<file path="config.mk">
export PLATFORM = ihp-sg13g2
export DESIGN_NAME = lcd_line_writer
export DESIGN_NICKNAME = d
export VERILOG_FILES = /design/src/rtl/lcd_line_writer.sv
export SDC_FILE = /design/constraint.sdc
export NUM_CORES = 1
export LEC_CHECK = 0
export BUFFER_PORTS_ARGS = -buffer_cell sg13g2_buf_4
export CAP_MARGIN = 15
export CORE_AREA = 20 20 268 271
export CTS_CLUSTER_DIAMETER = 30
export DETAILED_ROUTE_END_ITERATION = 10
export DIE_AREA = 0 0 288 291
export GPL_TIMING_DRIVEN = 1
export PLACE_DENSITY = 0.47
export SLEW_MARGIN = 10
export SYNTH_ARGS = -nofsm -noshare
export SYNTH_HDL_FRONTEND = slang
export SYNTH_SLANG_ARGS = --single-unit
</file>
<file path="constraint.sdc">
create_clock -name clk -period 1.7 [get_ports clk]
set_input_delay 0.17 -clock clk [delete_from_list [all_inputs] [get_ports clk]]
set_output_delay 0.17 -clock clk [all_outputs]
set_load 0.005 [all_outputs]
</file>
<file path="src/rtl/lcd_line_writer.sv">
// HD44780-style 8-bit LCD writer: power-up wait, init sequence, then one
// 16-character line per start request, padded with spaces after the text.
module lcd_line_writer #(
    parameter int POWERUP_WAIT = 750000,
    parameter int E_HIGH       = 12,
    parameter int CMD_WAIT     = 2500,
    parameter int CLEAR_WAIT   = 100000
) (
    input  logic         clk,
    input  logic         rst_n,
    input  logic         start,
    input  logic [127:0] line,
    input  logic [3:0]   length,
    output logic         busy,
    output logic         done,
    output logic         lcd_rs,
    output logic         lcd_rw,
    output logic         lcd_e,
    output logic [7:0]   lcd_data
);

    localparam int MAX_A    = (POWERUP_WAIT > CLEAR_WAIT) ? POWERUP_WAIT : CLEAR_WAIT;
    localparam int MAX_B    = (CMD_WAIT > E_HIGH) ? CMD_WAIT : E_HIGH;
    localparam int MAX_WAIT = (MAX_A > MAX_B) ? MAX_A : MAX_B;
    localparam int CW       = $clog2(MAX_WAIT + 1);

    localparam logic [CW-1:0] PWR_LAST = CW'(POWERUP_WAIT - 1);
    localparam logic [CW-1:0] EH_LAST  = CW'(E_HIGH - 1);
    localparam logic [CW-1:0] CMD_LAST = CW'(CMD_WAIT - 1);
    localparam logic [CW-1:0] CLR_LAST = CW'(CLEAR_WAIT - 1);

    typedef enum logic [2:0] {PWRUP, INIT, IDLE, ADDR, CHARS, FIN} state_t;
    typedef enum logic [1:0] {PH_SETUP, PH_EHIGH, PH_WAIT} phase_t;

    state_t         state_q, state_d;
    phase_t         phase_q;
    logic [CW-1:0]  cnt_q;
    logic [3:0]     idx_q;
    logic [127:0]   line_q;
    logic [3:0]     len_q;

    logic           writing;
    logic           wr_done;
    logic [CW-1:0]  wait_last;

    function automatic logic [7:0] init_cmd(input logic [1:0] i);
        case (i)
            2'd0:    return 8'h38;
            2'd1:    return 8'h0C;
            2'd2:    return 8'h06;
            default: return 8'h01;
        endcase
    endfunction

    // Character i of the line: text is right-aligned, so the first visible
    // character sits (n-1) bytes above the last one.
    function automatic logic [7:0] char_at(input logic [127:0] l,
                                           input logic [3:0] n,
                                           input logic [3:0] i);
        logic [3:0] b;
        b = n - i - 4'd1;
        if (i < n)
            return l[{b, 3'b000} +: 8];
        return 8'h20;
    endfunction

    always_comb begin
        writing   = (state_q == INIT) || (state_q == ADDR) || (state_q == CHARS);
        wait_last = (state_q == INIT && idx_q == 4'd3) ? CLR_LAST : CMD_LAST;
        wr_done   = writing && (phase_q == PH_WAIT) && (cnt_q == wait_last);

        state_d = state_q;
        case (state_q)
            PWRUP: if (cnt_q == PWR_LAST) state_d = INIT;
            INIT:  if (wr_done && idx_q == 4'd3) state_d = IDLE;
            IDLE:  if (start) state_d = ADDR;
            ADDR:  if (wr_done) state_d = CHARS;
            CHARS: if (wr_done && idx_q == 4'd15) state_d = FIN;
            FIN:   state_d = IDLE;
            default: state_d = PWRUP;
        endcase
    end

    always_ff @(posedge clk or negedge rst_n) begin
        if (!rst_n)
            state_q <= PWRUP;
        else
            state_q <= state_d;
    end

    // Each bus write walks setup -> E high -> wait; idx advances per write
    // and restarts at zero whenever the FSM moves to a new state.
    always_ff @(posedge clk or negedge rst_n) begin
        if (!rst_n) begin
            phase_q <= PH_SETUP;
            cnt_q   <= '0;
            idx_q   <= '0;
            line_q  <= '0;
            len_q   <= '0;
        end else begin
            case (state_q)
                PWRUP: cnt_q <= (cnt_q == PWR_LAST) ? '0 : cnt_q + 1'b1;
                IDLE: begin
                    phase_q <= PH_SETUP;
                    cnt_q   <= '0;
                    idx_q   <= '0;
                    if (start) begin
                        line_q <= line;
                        len_q  <= length;
                    end
                end
                INIT, ADDR, CHARS: begin
                    case (phase_q)
                        PH_SETUP: begin
                            phase_q <= PH_EHIGH;
                            cnt_q   <= '0;
                        end
                        PH_EHIGH: begin
                            if (cnt_q == EH_LAST) begin
                                phase_q <= PH_WAIT;
                                cnt_q   <= '0;
                            end else begin
                                cnt_q <= cnt_q + 1'b1;
                            end
                        end
                        default: begin
                            if (wr_done) begin
                                phase_q <= PH_SETUP;
                                cnt_q   <= '0;
                                idx_q   <= (state_d != state_q) ? 4'd0 : idx_q + 4'd1;
                            end else begin
                                cnt_q <= cnt_q + 1'b1;
                            end
                        end
                    endcase
                end
                default: ;
            endcase
        end
    end

    // Bus outputs decode straight from registered state, so they hold for
    // the whole write and fall to their reset values the instant rst_n drops.
    always_comb begin
        busy   = (state_q != IDLE);
        done   = (state_q == FIN);
        lcd_rw = 1'b0;
        lcd_e  = writing && (phase_q == PH_EHIGH);
        lcd_rs = (state_q == CHARS);
        case (state_q)
            INIT:    lcd_data = init_cmd(idx_q[1:0]);
            ADDR:    lcd_data = 8'h80;
            CHARS:   lcd_data = char_at(line_q, len_q, idx_q);
            default: lcd_data = 8'h00;
        endcase
    end

endmodule

</file>
==> results.yml, run 1 <==
detailed_routing:
  dr.pass1.iters: 4
  dr.first_iter.drc_count: 275
  routed-wl-metal3_um: 17400
  routed_wl_um: 38000
  num_vias: 6672
  routedWlPerCell_um: 34.1
  via_per_inst: 5.98
  drtAntennaViolNets: 0
  drc_errors: 0
  drt-metal2-wl_um: 20100
  metal4_length_um: 507
grt:
  grt_start_max_net_pins: 17
  globalRoutemetal2Util_pct: 14.5
  grt-busiest-layer: "Metal2"
  grt_pass1_wl_um: 56200
  gr-total-overflow: 0
  use_metal3_pct: 9.86
  grt_pass1_vias: 7543
  grt_usage_pct: 5.96
  antenna_found_initial: 0
  metal4_usage_pct: 0
critical_path:
  reg2reg_depth: 10
  startpoint_type: "flop"
  worst_path_most_repeated_cell: "buf_8"
  crit_path_top_delay_cell: "dfrbpq_2"
  r2r-start: "idx_q[1]"
  worstSetupStartpoint: "len_q[1]"
  ff2ff_setup_slack_ps: 110
  path_cells: "nand2b_2, buf_1, a21oi_2, xnor2_1, buf_8, buf_8, mux4_1, mux2_2, nor2b_2, nor4_2, buf_2, buf_8"
  crit_end: "lcd_data[6]"
  cp.required_ps: 1530
  crit_fanout: 7
  crit_type: "flop to output pin"
  end_kind: "output pin"
  max_stage_delay_ps: 200
  arrival_ps: 1850
  r2r_end: "cnt_q[9]"
cts:
  cts_tree: "done"
  clkTransAtPathRegs_ps: 30
  clock-sinks: 161
  clkLatencyLatePin_ps: 380
  cts_htree_levels: 5
  cts_buffers: 49
  cts_root_buffer: "buf_8"
  ctsLongestPathBuffers: 3
yosys:
  syn_avg_cell_area_sq_um: 22.2
  ys_warn_count: 1
  netlist_area_sq_mm: 0.0151
  synth_flop_cell: "dfrbpq_1"
  ys_seq_area_share_pct: 52.1
  ys_ff_latch: 161
  syn_inst: 682
  syn_nets: 817
  synthDistinctLibCells: 38
timing:
  slew_headroom_pct: 87.6
  min_period_ps: 2020
  fmax_mhz: 495
  rsz0062_at_grt: "yes"
  holdWs_ps: 161
  drv_slew: 0
  final.setup_skew_ps: 24.5
  hold_violations: 0
  worst_pin_slew_ps: 310
  fin_crit_sh_pct: 119
  layout_setup_ws_ps: -321
  tns_ps: -2090
  fanout_violations: 1
  setup_viol: 8
die:
  fp.dieArea_sq_mm: 0.0838
  die-width_um: 288
  die_y_um: 291
  rows: 65
  nWellTaps: 0
  pin_count: 148
  coreArea_sq_mm: 0.0609
  start_util_pct: 24.9
layout:
  layout-drive-gt1-share_pct: 25.8
  final_cell_mix: "dfrbpq_1, buf_4, mux2_1"
  fin_nets: 1252
  final_common_cell: "dfrbpq_1"
  n_antenna_cell: 0
  fillers: 3746
  utilization_pct: 36.5
  fin_area_sq_mm: 0.0222
  area_growth_pct: 46.7
power:
  ir_worst_vdd_v: 0.0135
  leakagePower_nw: 2610
  powerDensity_mw_per_mm2: 438
outcome:
  status: "finished, violations left"
  violations: "fanout limit, setup timing"
placement:
  postPlaceCellArea_sq_mm: 0.0179
  place_ws_ps: -64.5
  dp_hpwl_um: 28900
  port_buffers: 146
  gp_routability_congestion: 0.550
job:
  max-cap-violations: 0
hold_path:
  worstHoldPathType: "primary input to async pin"
## kinds of logic (layout without fill, tap and decap cells)
group | Yosys count | count (layout) | synth area share, %
multiplexers | 181 | 181 | 25.9
flip-flops | 161 | 161 | 52.1
AND/OR/NAND/NOR | 156 | 156 | 9.91
other | 1 | 1 | 0.0479
AO/OA/AOI/OAI | 88 | 88 | 6.06
XOR/XNOR | 13 | 13 | 1.25
buffers and inverters | 82 | 516 | 4.72
## area by class of cell
type / count / area (sq um) / area share, %
clock buffers: 49 / 1500 / 6.77
clock inverters: 1 / 5.44 / 0.0245
inverters: 23 / 131 / 0.588
multi-input cells: 438 / 6620 / 29.8
flip-flops and latches: 161 / 7910 / 35.6
tie cells: 1 / 7.26 / 0.0327
repair buffers: 443 / 6040 / 27.2
## repair_timing
action,CTS,global route
hold endpoints to repair,132,0
setup buffers,19,21
endpoints found under the setup margin,8,19
hold buffers,132,0
gates resized for setup,24,28
pin swaps,19,24
## synth_stat cells, types with 4 or more instances
cell / n / area, sq um
dfrbpq_1: 161 / 7890
mux2_1: 149 / 2700
o21ai_1: 45 / 408
buf_1: 33 / 240
nor2_1: 33 / 240
mux4_1: 32 / 1220
nand2_1: 26 / 189
inv_1: 23 / 125
buf_2: 19 / 172
nor3_1: 14 / 127
a221oi_1: 13 / 189
a21oi_1: 12 / 109
and2_1: 11 / 99.8
nand2b_1: 11 / 99.8
a22oi_1: 10 / 108
nand3_1: 10 / 90.7
nand4_1: 10 / 109
xnor2_1: 9 / 131
a21o_1: 7 / 88.9
nand3b_1: 6 / 76.2
and4_1: 5 / 72.6
buf_8: 5 / 118
nor2b_1: 5 / 45.4
nor4_1: 5 / 54.4
nor4_2: 4 / 87.1
or4_1: 4 / 58.1
xor2_1: 4 / 58.1
## layer usage
metal   vias to the layer above  share of wire, %
Metal1                     3517                 -
Metal2                     3064                53
Metal3                       89                46
Metal4                        2               1.3
Metal5                        -            0.0053
## worst max-delay path: cells and delay by family (launching register included)
kind	cells	cell delay [ps]
AOI/OAI and AO/OA	1	60
xor gates and xnor gates	1	120
buffers and inverters	5	460
DFF	1	200
muxes	2	340
and+or+nand+nor	3	270
## where the power goes
group | total, mW | internal, mW | switching (mW)
Sequential | 5.11 | 5.11 | 0
Combinational | 0.445 | 0.316 | 0.129
Clock | 4.17 | 2.79 | 1.37
## per-stage QoR
stage	total power, mW	std cells
2_1_floorplan	5.16	682
3_3_place_gp	5.42	894
3_5_place_dp	5.41	894
4_1_cts	9.80	1095
5_1_grt	10.0	1116
6_report	9.73	1116
## worst min path at each step
stage,slack (ps),start,end
6_report,160,rst_n,line_q[14]
4_1_cts,140,rst_n,line_q[92]
5_1_grt,100,rst_n,line_q[14]
3_3_place_gp,310,line_q[104],line_q[104]
2_1_floorplan,270,rst_n,cnt_q[0]
3_5_place_dp,310,line_q[97],line_q[97]
## sequential cells by signal (all words and copies together), names as in the netlist
signal / count
len_q: 4
phase_q: 2
line_q: 128
cnt_q: 20
idx_q: 4
state_q: 3
No activity file was read; power rests on OpenSTA's default activity.
==> run 2, diff against run 1 <==
--- a/config.mk
+++ b/config.mk
@@ -7,12 +7,13 @@
 export LEC_CHECK = 0
 export BUFFER_PORTS_ARGS = -buffer_cell sg13g2_buf_4
 export CAP_MARGIN = 15
-export CORE_AREA = 20 20 268 271
+export CORE_AREA = 20 20 203 206
 export CTS_CLUSTER_DIAMETER = 30
+export CTS_CLUSTER_SIZE = 4
 export DETAILED_ROUTE_END_ITERATION = 10
-export DIE_AREA = 0 0 288 291
+export DIE_AREA = 0 0 223 226
 export GPL_TIMING_DRIVEN = 1
-export PLACE_DENSITY = 0.47
+export PLACE_DENSITY = 0.74
 export SLEW_MARGIN = 10
 export SYNTH_ARGS = -nofsm -noshare
 export SYNTH_HDL_FRONTEND = slang
==> run 2 against run 1 <==
The flow still finishes with violations (fanout limit, setup timing). Sequential cell count unchanged. Via count grew 11%. Critical endpoint is now lcd_data[5]. Die area decreased by 40%. Worst setup slack lost 56 ps. Wire length is 6.6% higher.
==> results.yml, run 2 (synthesis results as in run 1) <==
cts:
  cts_buffers: 49
  clock-sinks: 161
  clkTransAtPathRegs_ps: 30
  ctsLongestPathBuffers: 3
  cts_tree: "done"
  cts_root_buffer: "buf_8"
  clkLatencyLatePin_ps: 370
  cts_htree_levels: 5
power:
  comb_power_share_pct: 4.7
  leakagePower_nw: 956
  p_seq_share_pct: 52.8
  power.switching_mw: 1.46
  internal-power_mw: 8.22
  powerDensity_mw_per_mm2: 445
  ir_worst_vdd_v: 0.00883
  p_sw_share_pct: 15.1
  pwr-share-clk_pct: 42.5
grt:
  grt_pass1_wl_um: 59300
  antenna_found_initial: 0
  grt_usage_pct: 10.5
  grt_pass1_vias: 7545
  gr-total-overflow: 0
  grt_start_max_net_pins: 17
die:
  fp.dieArea_sq_mm: 0.0504
  die_y_um: 226
  rows: 48
  coreArea_sq_mm: 0.0331
  start_util_pct: 45.7
  die-width_um: 223
  pin_count: 148
  nWellTaps: 0
timing:
  fin_crit_sh_pct: 122
  rsz0062_at_grt: "yes"
  slew_headroom_pct: 87.4
  worst_pin_slew_ps: 317
  setup_viol: 8
  drv_slew: 0
  fanout_violations: 1
  tns_ps: -2650
  min_period_ps: 2080
  fmax_mhz: 481
  final.setup_skew_ps: 9.57
  hold_violations: 0
  layout_setup_ws_ps: -377
job:
  max-cap-violations: 0
detailed_routing:
  dr.pass1.iters: 4
  dr.first_iter.drc_count: 557
  metal4_length_um: 2380
  drc_errors: 0
  via_per_inst: 6.81
  num_vias: 7430
  routedWlPerCell_um: 37.2
  routed-wl-metal3_um: 16500
  drt-metal2-wl_um: 21600
  routed_wl_um: 40600
  drtAntennaViolNets: 0
hold_path:
  whs_endpoint: "line_q[91]"
  hold-path-cell-count: 2
  worstHoldPathType: "primary input to flop"
  hold_path.startpoint: "line[91]"
critical_path:
  r2r_end: "cnt_q[16]"
  worst_path_most_repeated_cell: "a21oi_2"
  max_stage_delay_ps: 200
  cpLargestDelayFamily: "buffers and inverters"
  crit_fanout: 7
  reg2reg_depth: 9
  crit_path_top_delay_cell: "dfrbpq_2"
  path_cells: "nand2b_1, buf_1, a21oi_2, xnor2_1, buf_8, buf_2, mux4_1, mux2_1, a221oi_1, a21oi_2, buf_4"
  ff2ff_setup_slack_ps: 110
  cp.required_ps: 1530
  arrival_ps: 1910
  r2r-start: "idx_q[1]"
  path_buf_inv: 4
  startpoint_type: "flop"
  crit_type: "flop to output pin"
  end_kind: "output pin"
outcome:
  status: "finished, violations left"
  violations: "fanout limit, setup timing"
layout:
  final_common_cell: "dfrbpq_1"
  largest_reg_flops: 128
  n_antenna_cell: 0
  final_cell_mix: "dfrbpq_1, buf_4, mux2_1"
  top_regs: "line_q (128), cnt_q (20)"
  fin_nets: 1227
  layout.cells.non_filler: 1091
  layout-drive-gt1-share_pct: 23.3
  top_register: "line_q"
  area_growth_pct: 43.9
  utilization_pct: 65.8
placement:
  gp_routability_congestion: 0.575
  port_buffers: 146
  placed_cells: 883
  place_ws_ps: -39.2
  dp_hpwl_um: 25100
-- run 2: changes by cell type in the layout (fill, tap and decap cells not counted), moves of 3 or more --
cell      delta
buf_8       -11
dfrbpq_2     -5
buf_2        -7
dfrbpq_1     +5
buf_1        -6
inv_2        -3
inv_1        +3
-- run 2: area by class of cell --
type	instances	area [sq um]
fill	1302	11300
sequential	161	7900
multi-input combinational	438	6560
timing repair buffer	418	5680
clock buffer	49	1500
inverter	23	125
tie	1	7.26
clock inverter	1	5.44
-- run 2: worst max-delay path by stage --
stage	end	cells past startpoint	from	slack, ps
4_1_cts	lcd_data[5]	10	len_q[1]	-290
6_report	lcd_data[5]	11	len_q[1]	-380
2_1_floorplan	lcd_data[0]	8	idx_q[0]	150
5_1_grt	lcd_data[5]	10	len_q[1]	-480
3_5_place_dp	lcd_data[5]	9	idx_q[1]	-40
3_3_place_gp	lcd_data[5]	9	idx_q[1]	10
-- run 2: power groups by stage --
stage	registers (mW)	logic, mW	clock network, mW
after global routing	5.11	0.477	4.31
after CTS	5.11	0.438	4.08
after floorplan	5.16	0.000746	0
final	5.11	0.455	4.12
after detailed placement	5.16	0.246	0
after global placement	5.16	0.246	0
-- run 2: per-stage QoR --
stage	instance area (sq um)	hold WS, ps	power [mW]
finish	21800	31.5	9.68
CTS	21700	3.25	9.63
global placement	17700	309	5.40
detailed placement	17700	311	5.40
floorplan	15100	267	5.16
global route	21800	1.28	9.90
-- run 2: per-layer routing --
| metal | vias up | share of wire, % | track usage, % |
|---|---|---|---|
| Metal1 | 3481 | - | - |
| Metal2 | 3612 | 53 | 27.6 |
| Metal3 | 330 | 41 | 15.6 |
| Metal4 | 7 | 5.9 | 0.0775 |
| Metal5 | - | 0.13 | 0 |
-- run 2: what timing repair did --
| item | CTS | global route |
|---|---|---|
| endpoints found under the setup margin | 8 | 16 |
| endpoints found under the hold margin | 130 | 0 |
| gates resized for setup | 34 | 3 |
| cloned | 0 | 0 |
| pin swaps | 18 | 8 |
| setup buffers | 19 | 9 |
| hold buffers | 130 | 0 |
==> run 3, diff against run 2 <==
--- a/config.mk
+++ b/config.mk
@@ -7,12 +7,13 @@
 export LEC_CHECK = 0
 export BUFFER_PORTS_ARGS = -buffer_cell sg13g2_buf_4
 export CAP_MARGIN = 15
-export CORE_AREA = 20 20 203 206
-export CTS_CLUSTER_DIAMETER = 30
+export CORE_AREA = 18 18 201 204
+export CTS_CLUSTER_DIAMETER = 150
 export CTS_CLUSTER_SIZE = 4
 export DETAILED_ROUTE_END_ITERATION = 10
-export DIE_AREA = 0 0 223 226
+export DIE_AREA = 0 0 219 222
 export GPL_TIMING_DRIVEN = 1
+export MAX_ROUTING_LAYER = Metal4
 export PLACE_DENSITY = 0.74
 export SLEW_MARGIN = 10
 export SYNTH_ARGS = -nofsm -noshare
==> run 3 against run 2 <==
The run still ends with fanout limit, setup timing unresolved. Clock-buffer cell count stayed put. Combinational power hardly changed. Total power hardly changed. Clock power hardly changed. Final area is 0.48% higher. Via count is 2.7% lower. Sequential share of layout area is 0.17 points lower. Core utilization is 0.32 points higher. Register-to-register slack worse by 50 ps. Largest power group unchanged. Highest routed layer is now Metal4.
==> results.yml, run 3 (synthesis results as in run 1) <==
die:
  fp.dieArea_sq_mm: 0.0486
  die_y_um: 222
  nWellTaps: 0
  rows: 48
  start_util_pct: 45.7
  coreArea_sq_mm: 0.0331
  die-width_um: 219
  pin_count: 148
critical_path:
  r2r-start: "idx_q[1]"
  crit_type: "flop to output pin"
  worstSetupStartpoint: "len_q[0]"
  cp.required_ps: 1530
  crit_fanout: 4
  startpoint_type: "flop"
  end_kind: "output pin"
  reg2reg_depth: 9
  arrival_ps: 1930
cts:
  cts_tree: "done"
  cts_buffers: 49
  ctsLongestPathBuffers: 3
  clock-sinks: 161
  clkTransAtPathRegs_ps: 30
  cts_root_buffer: "buf_8"
  clkLatencyLatePin_ps: 380
  cts_htree_levels: 5
timing:
  hold_violations: 0
  worst_pin_slew_ps: 359
  final.setup_skew_ps: 10.2
  drv_slew: 0
  min_period_ps: 2100
  layout_setup_ws_ps: -402
  fanout_violations: 1
  tns_ps: -2790
  rsz0062_at_grt: "yes"
  fmax_mhz: 476
  slew_headroom_pct: 85.7
  fin_crit_sh_pct: 124
  setup_viol: 8
  holdWs_ps: 28.1
layout:
  top_regs: "line_q (128), cnt_q (20)"
  fin_area_sq_mm: 0.0219
  final_cell_mix: "buf_4, dfrbpq_1, mux2_1"
  fin_nets: 1223
  area_growth_pct: 44.6
  largest_reg_flops: 128
  final_common_cell: "buf_4"
  top_register: "line_q"
  fillers: 1277
  layout-drive-gt1-share_pct: 26.0
  n_antenna_cell: 0
power:
  ir_worst_vdd_v: 0.00946
  power_mw: 9.68
  leakagePower_nw: 956
  powerDensity_mw_per_mm2: 442
hold_path:
  hold-path-cell-count: 2
  worstHoldPathType: "primary input to flop"
  hold_path.startpoint: "line[101]"
grt:
  grt_pass1_vias: 7734
  grt_pass1_wl_um: 58300
  grt_usage_pct: 14.7
  grt-busiest-layer: "Metal2"
  grt_start_max_net_pins: 17
  globalRoutemetal2Util_pct: 26.7
  gr-total-overflow: 0
  antenna_found_initial: 0
  use_metal3_pct: 16.3
  metal4_usage_pct: 0.680
detailed_routing:
  num_vias: 7232
  drtAntennaViolNets: 0
  routed_wl_um: 39200
  routedWlPerCell_um: 36.0
  via_per_inst: 6.65
  drc_errors: 0
  dr.first_iter.drc_count: 583
  dr.pass1.iters: 4
placement:
  port_buffers: 146
  gp_routability_congestion: 0.731
  dp_hpwl_um: 25000
  postPlaceCellArea_sq_mm: 0.0178
job:
  max-cap-violations: 0
outcome:
  status: "finished, violations left"
  violations: "fanout limit, setup timing"
[run 3: cell count changes in the layout (fill, tap and decap cells not counted), sizes merged]
cell | previous run | this run
dlygate4sd3 | 130 | 131
buf | 337 | 332
[run 3: what timing repair did]
action | CTS | global route
hold buffers | 131 | 0
setup buffers | 10 | 14
resized for setup | 26 | 22
endpoints found under the setup margin | 8 | 17
pin swaps | 13 | 18
endpoints found under the hold margin | 131 | 0
[run 3: through the flow]
stage / setup WS [ps] / std cells / util, %
floorplan: 145 / 682 / -
global placement: 72.4 / 883 / 53.7
detailed placement: -30.9 / 883 / 53.7
CTS: -309 / 1074 / 65.4
global route: -497 / 1087 / 66.1
finish: -402 / 1087 / 66.1
[run 3: layer usage]
| layer | up-vias | routed length [um] |
|---|---|---|
| Metal2 | 3531 | 20700 |
| Metal4 | 0 | 1660 |
| Metal1 | 3466 | - |
| Metal5 | - | 0 |
| Metal3 | 235 | 16800 |
[run 3: power breakdown]
part | total [mW] | switching (mW) | internal [mW]
Combinational | 0.452 | 0.139 | 0.314
Clock | 4.11 | 1.32 | 2.79
Sequential | 5.11 | 0 | 5.11
[run 3: area by class of cell]
cell class	count	area, sq um	area share (%)
clock inverters	1	5.44	0.0249
inverters	23	127	0.580
clock buffers	49	1500	6.87
repair buffers	414	5740	26.2
tie cells	1	7.26	0.0332
flip-flops and latches	161	7900	36.1
multi-input cells	438	6610	30.2
[run 3: critical path, stage by stage (launching register included)]
cell	delay [ps]
dfrbpq_2	190
nor2b_2	140
a221oi_1	110
buf_2	130
buf_8	80
o21ai_1	110
nand4_1	190
mux2_1	170
a221oi_1	180
a21oi_2	150
buf_8	110
[run 3: worst paths after layout]
check                                   end  slack, ps
worst max-delay path            lcd_data[5]       -400
max in group asynchronous        line_q[20]       1130
min in group asynchronous          idx_q[1]        140
worst min-delay path            line_q[101]         30
worst max register to register     cnt_q[5]         60
worst min register to register   line_q[24]        320
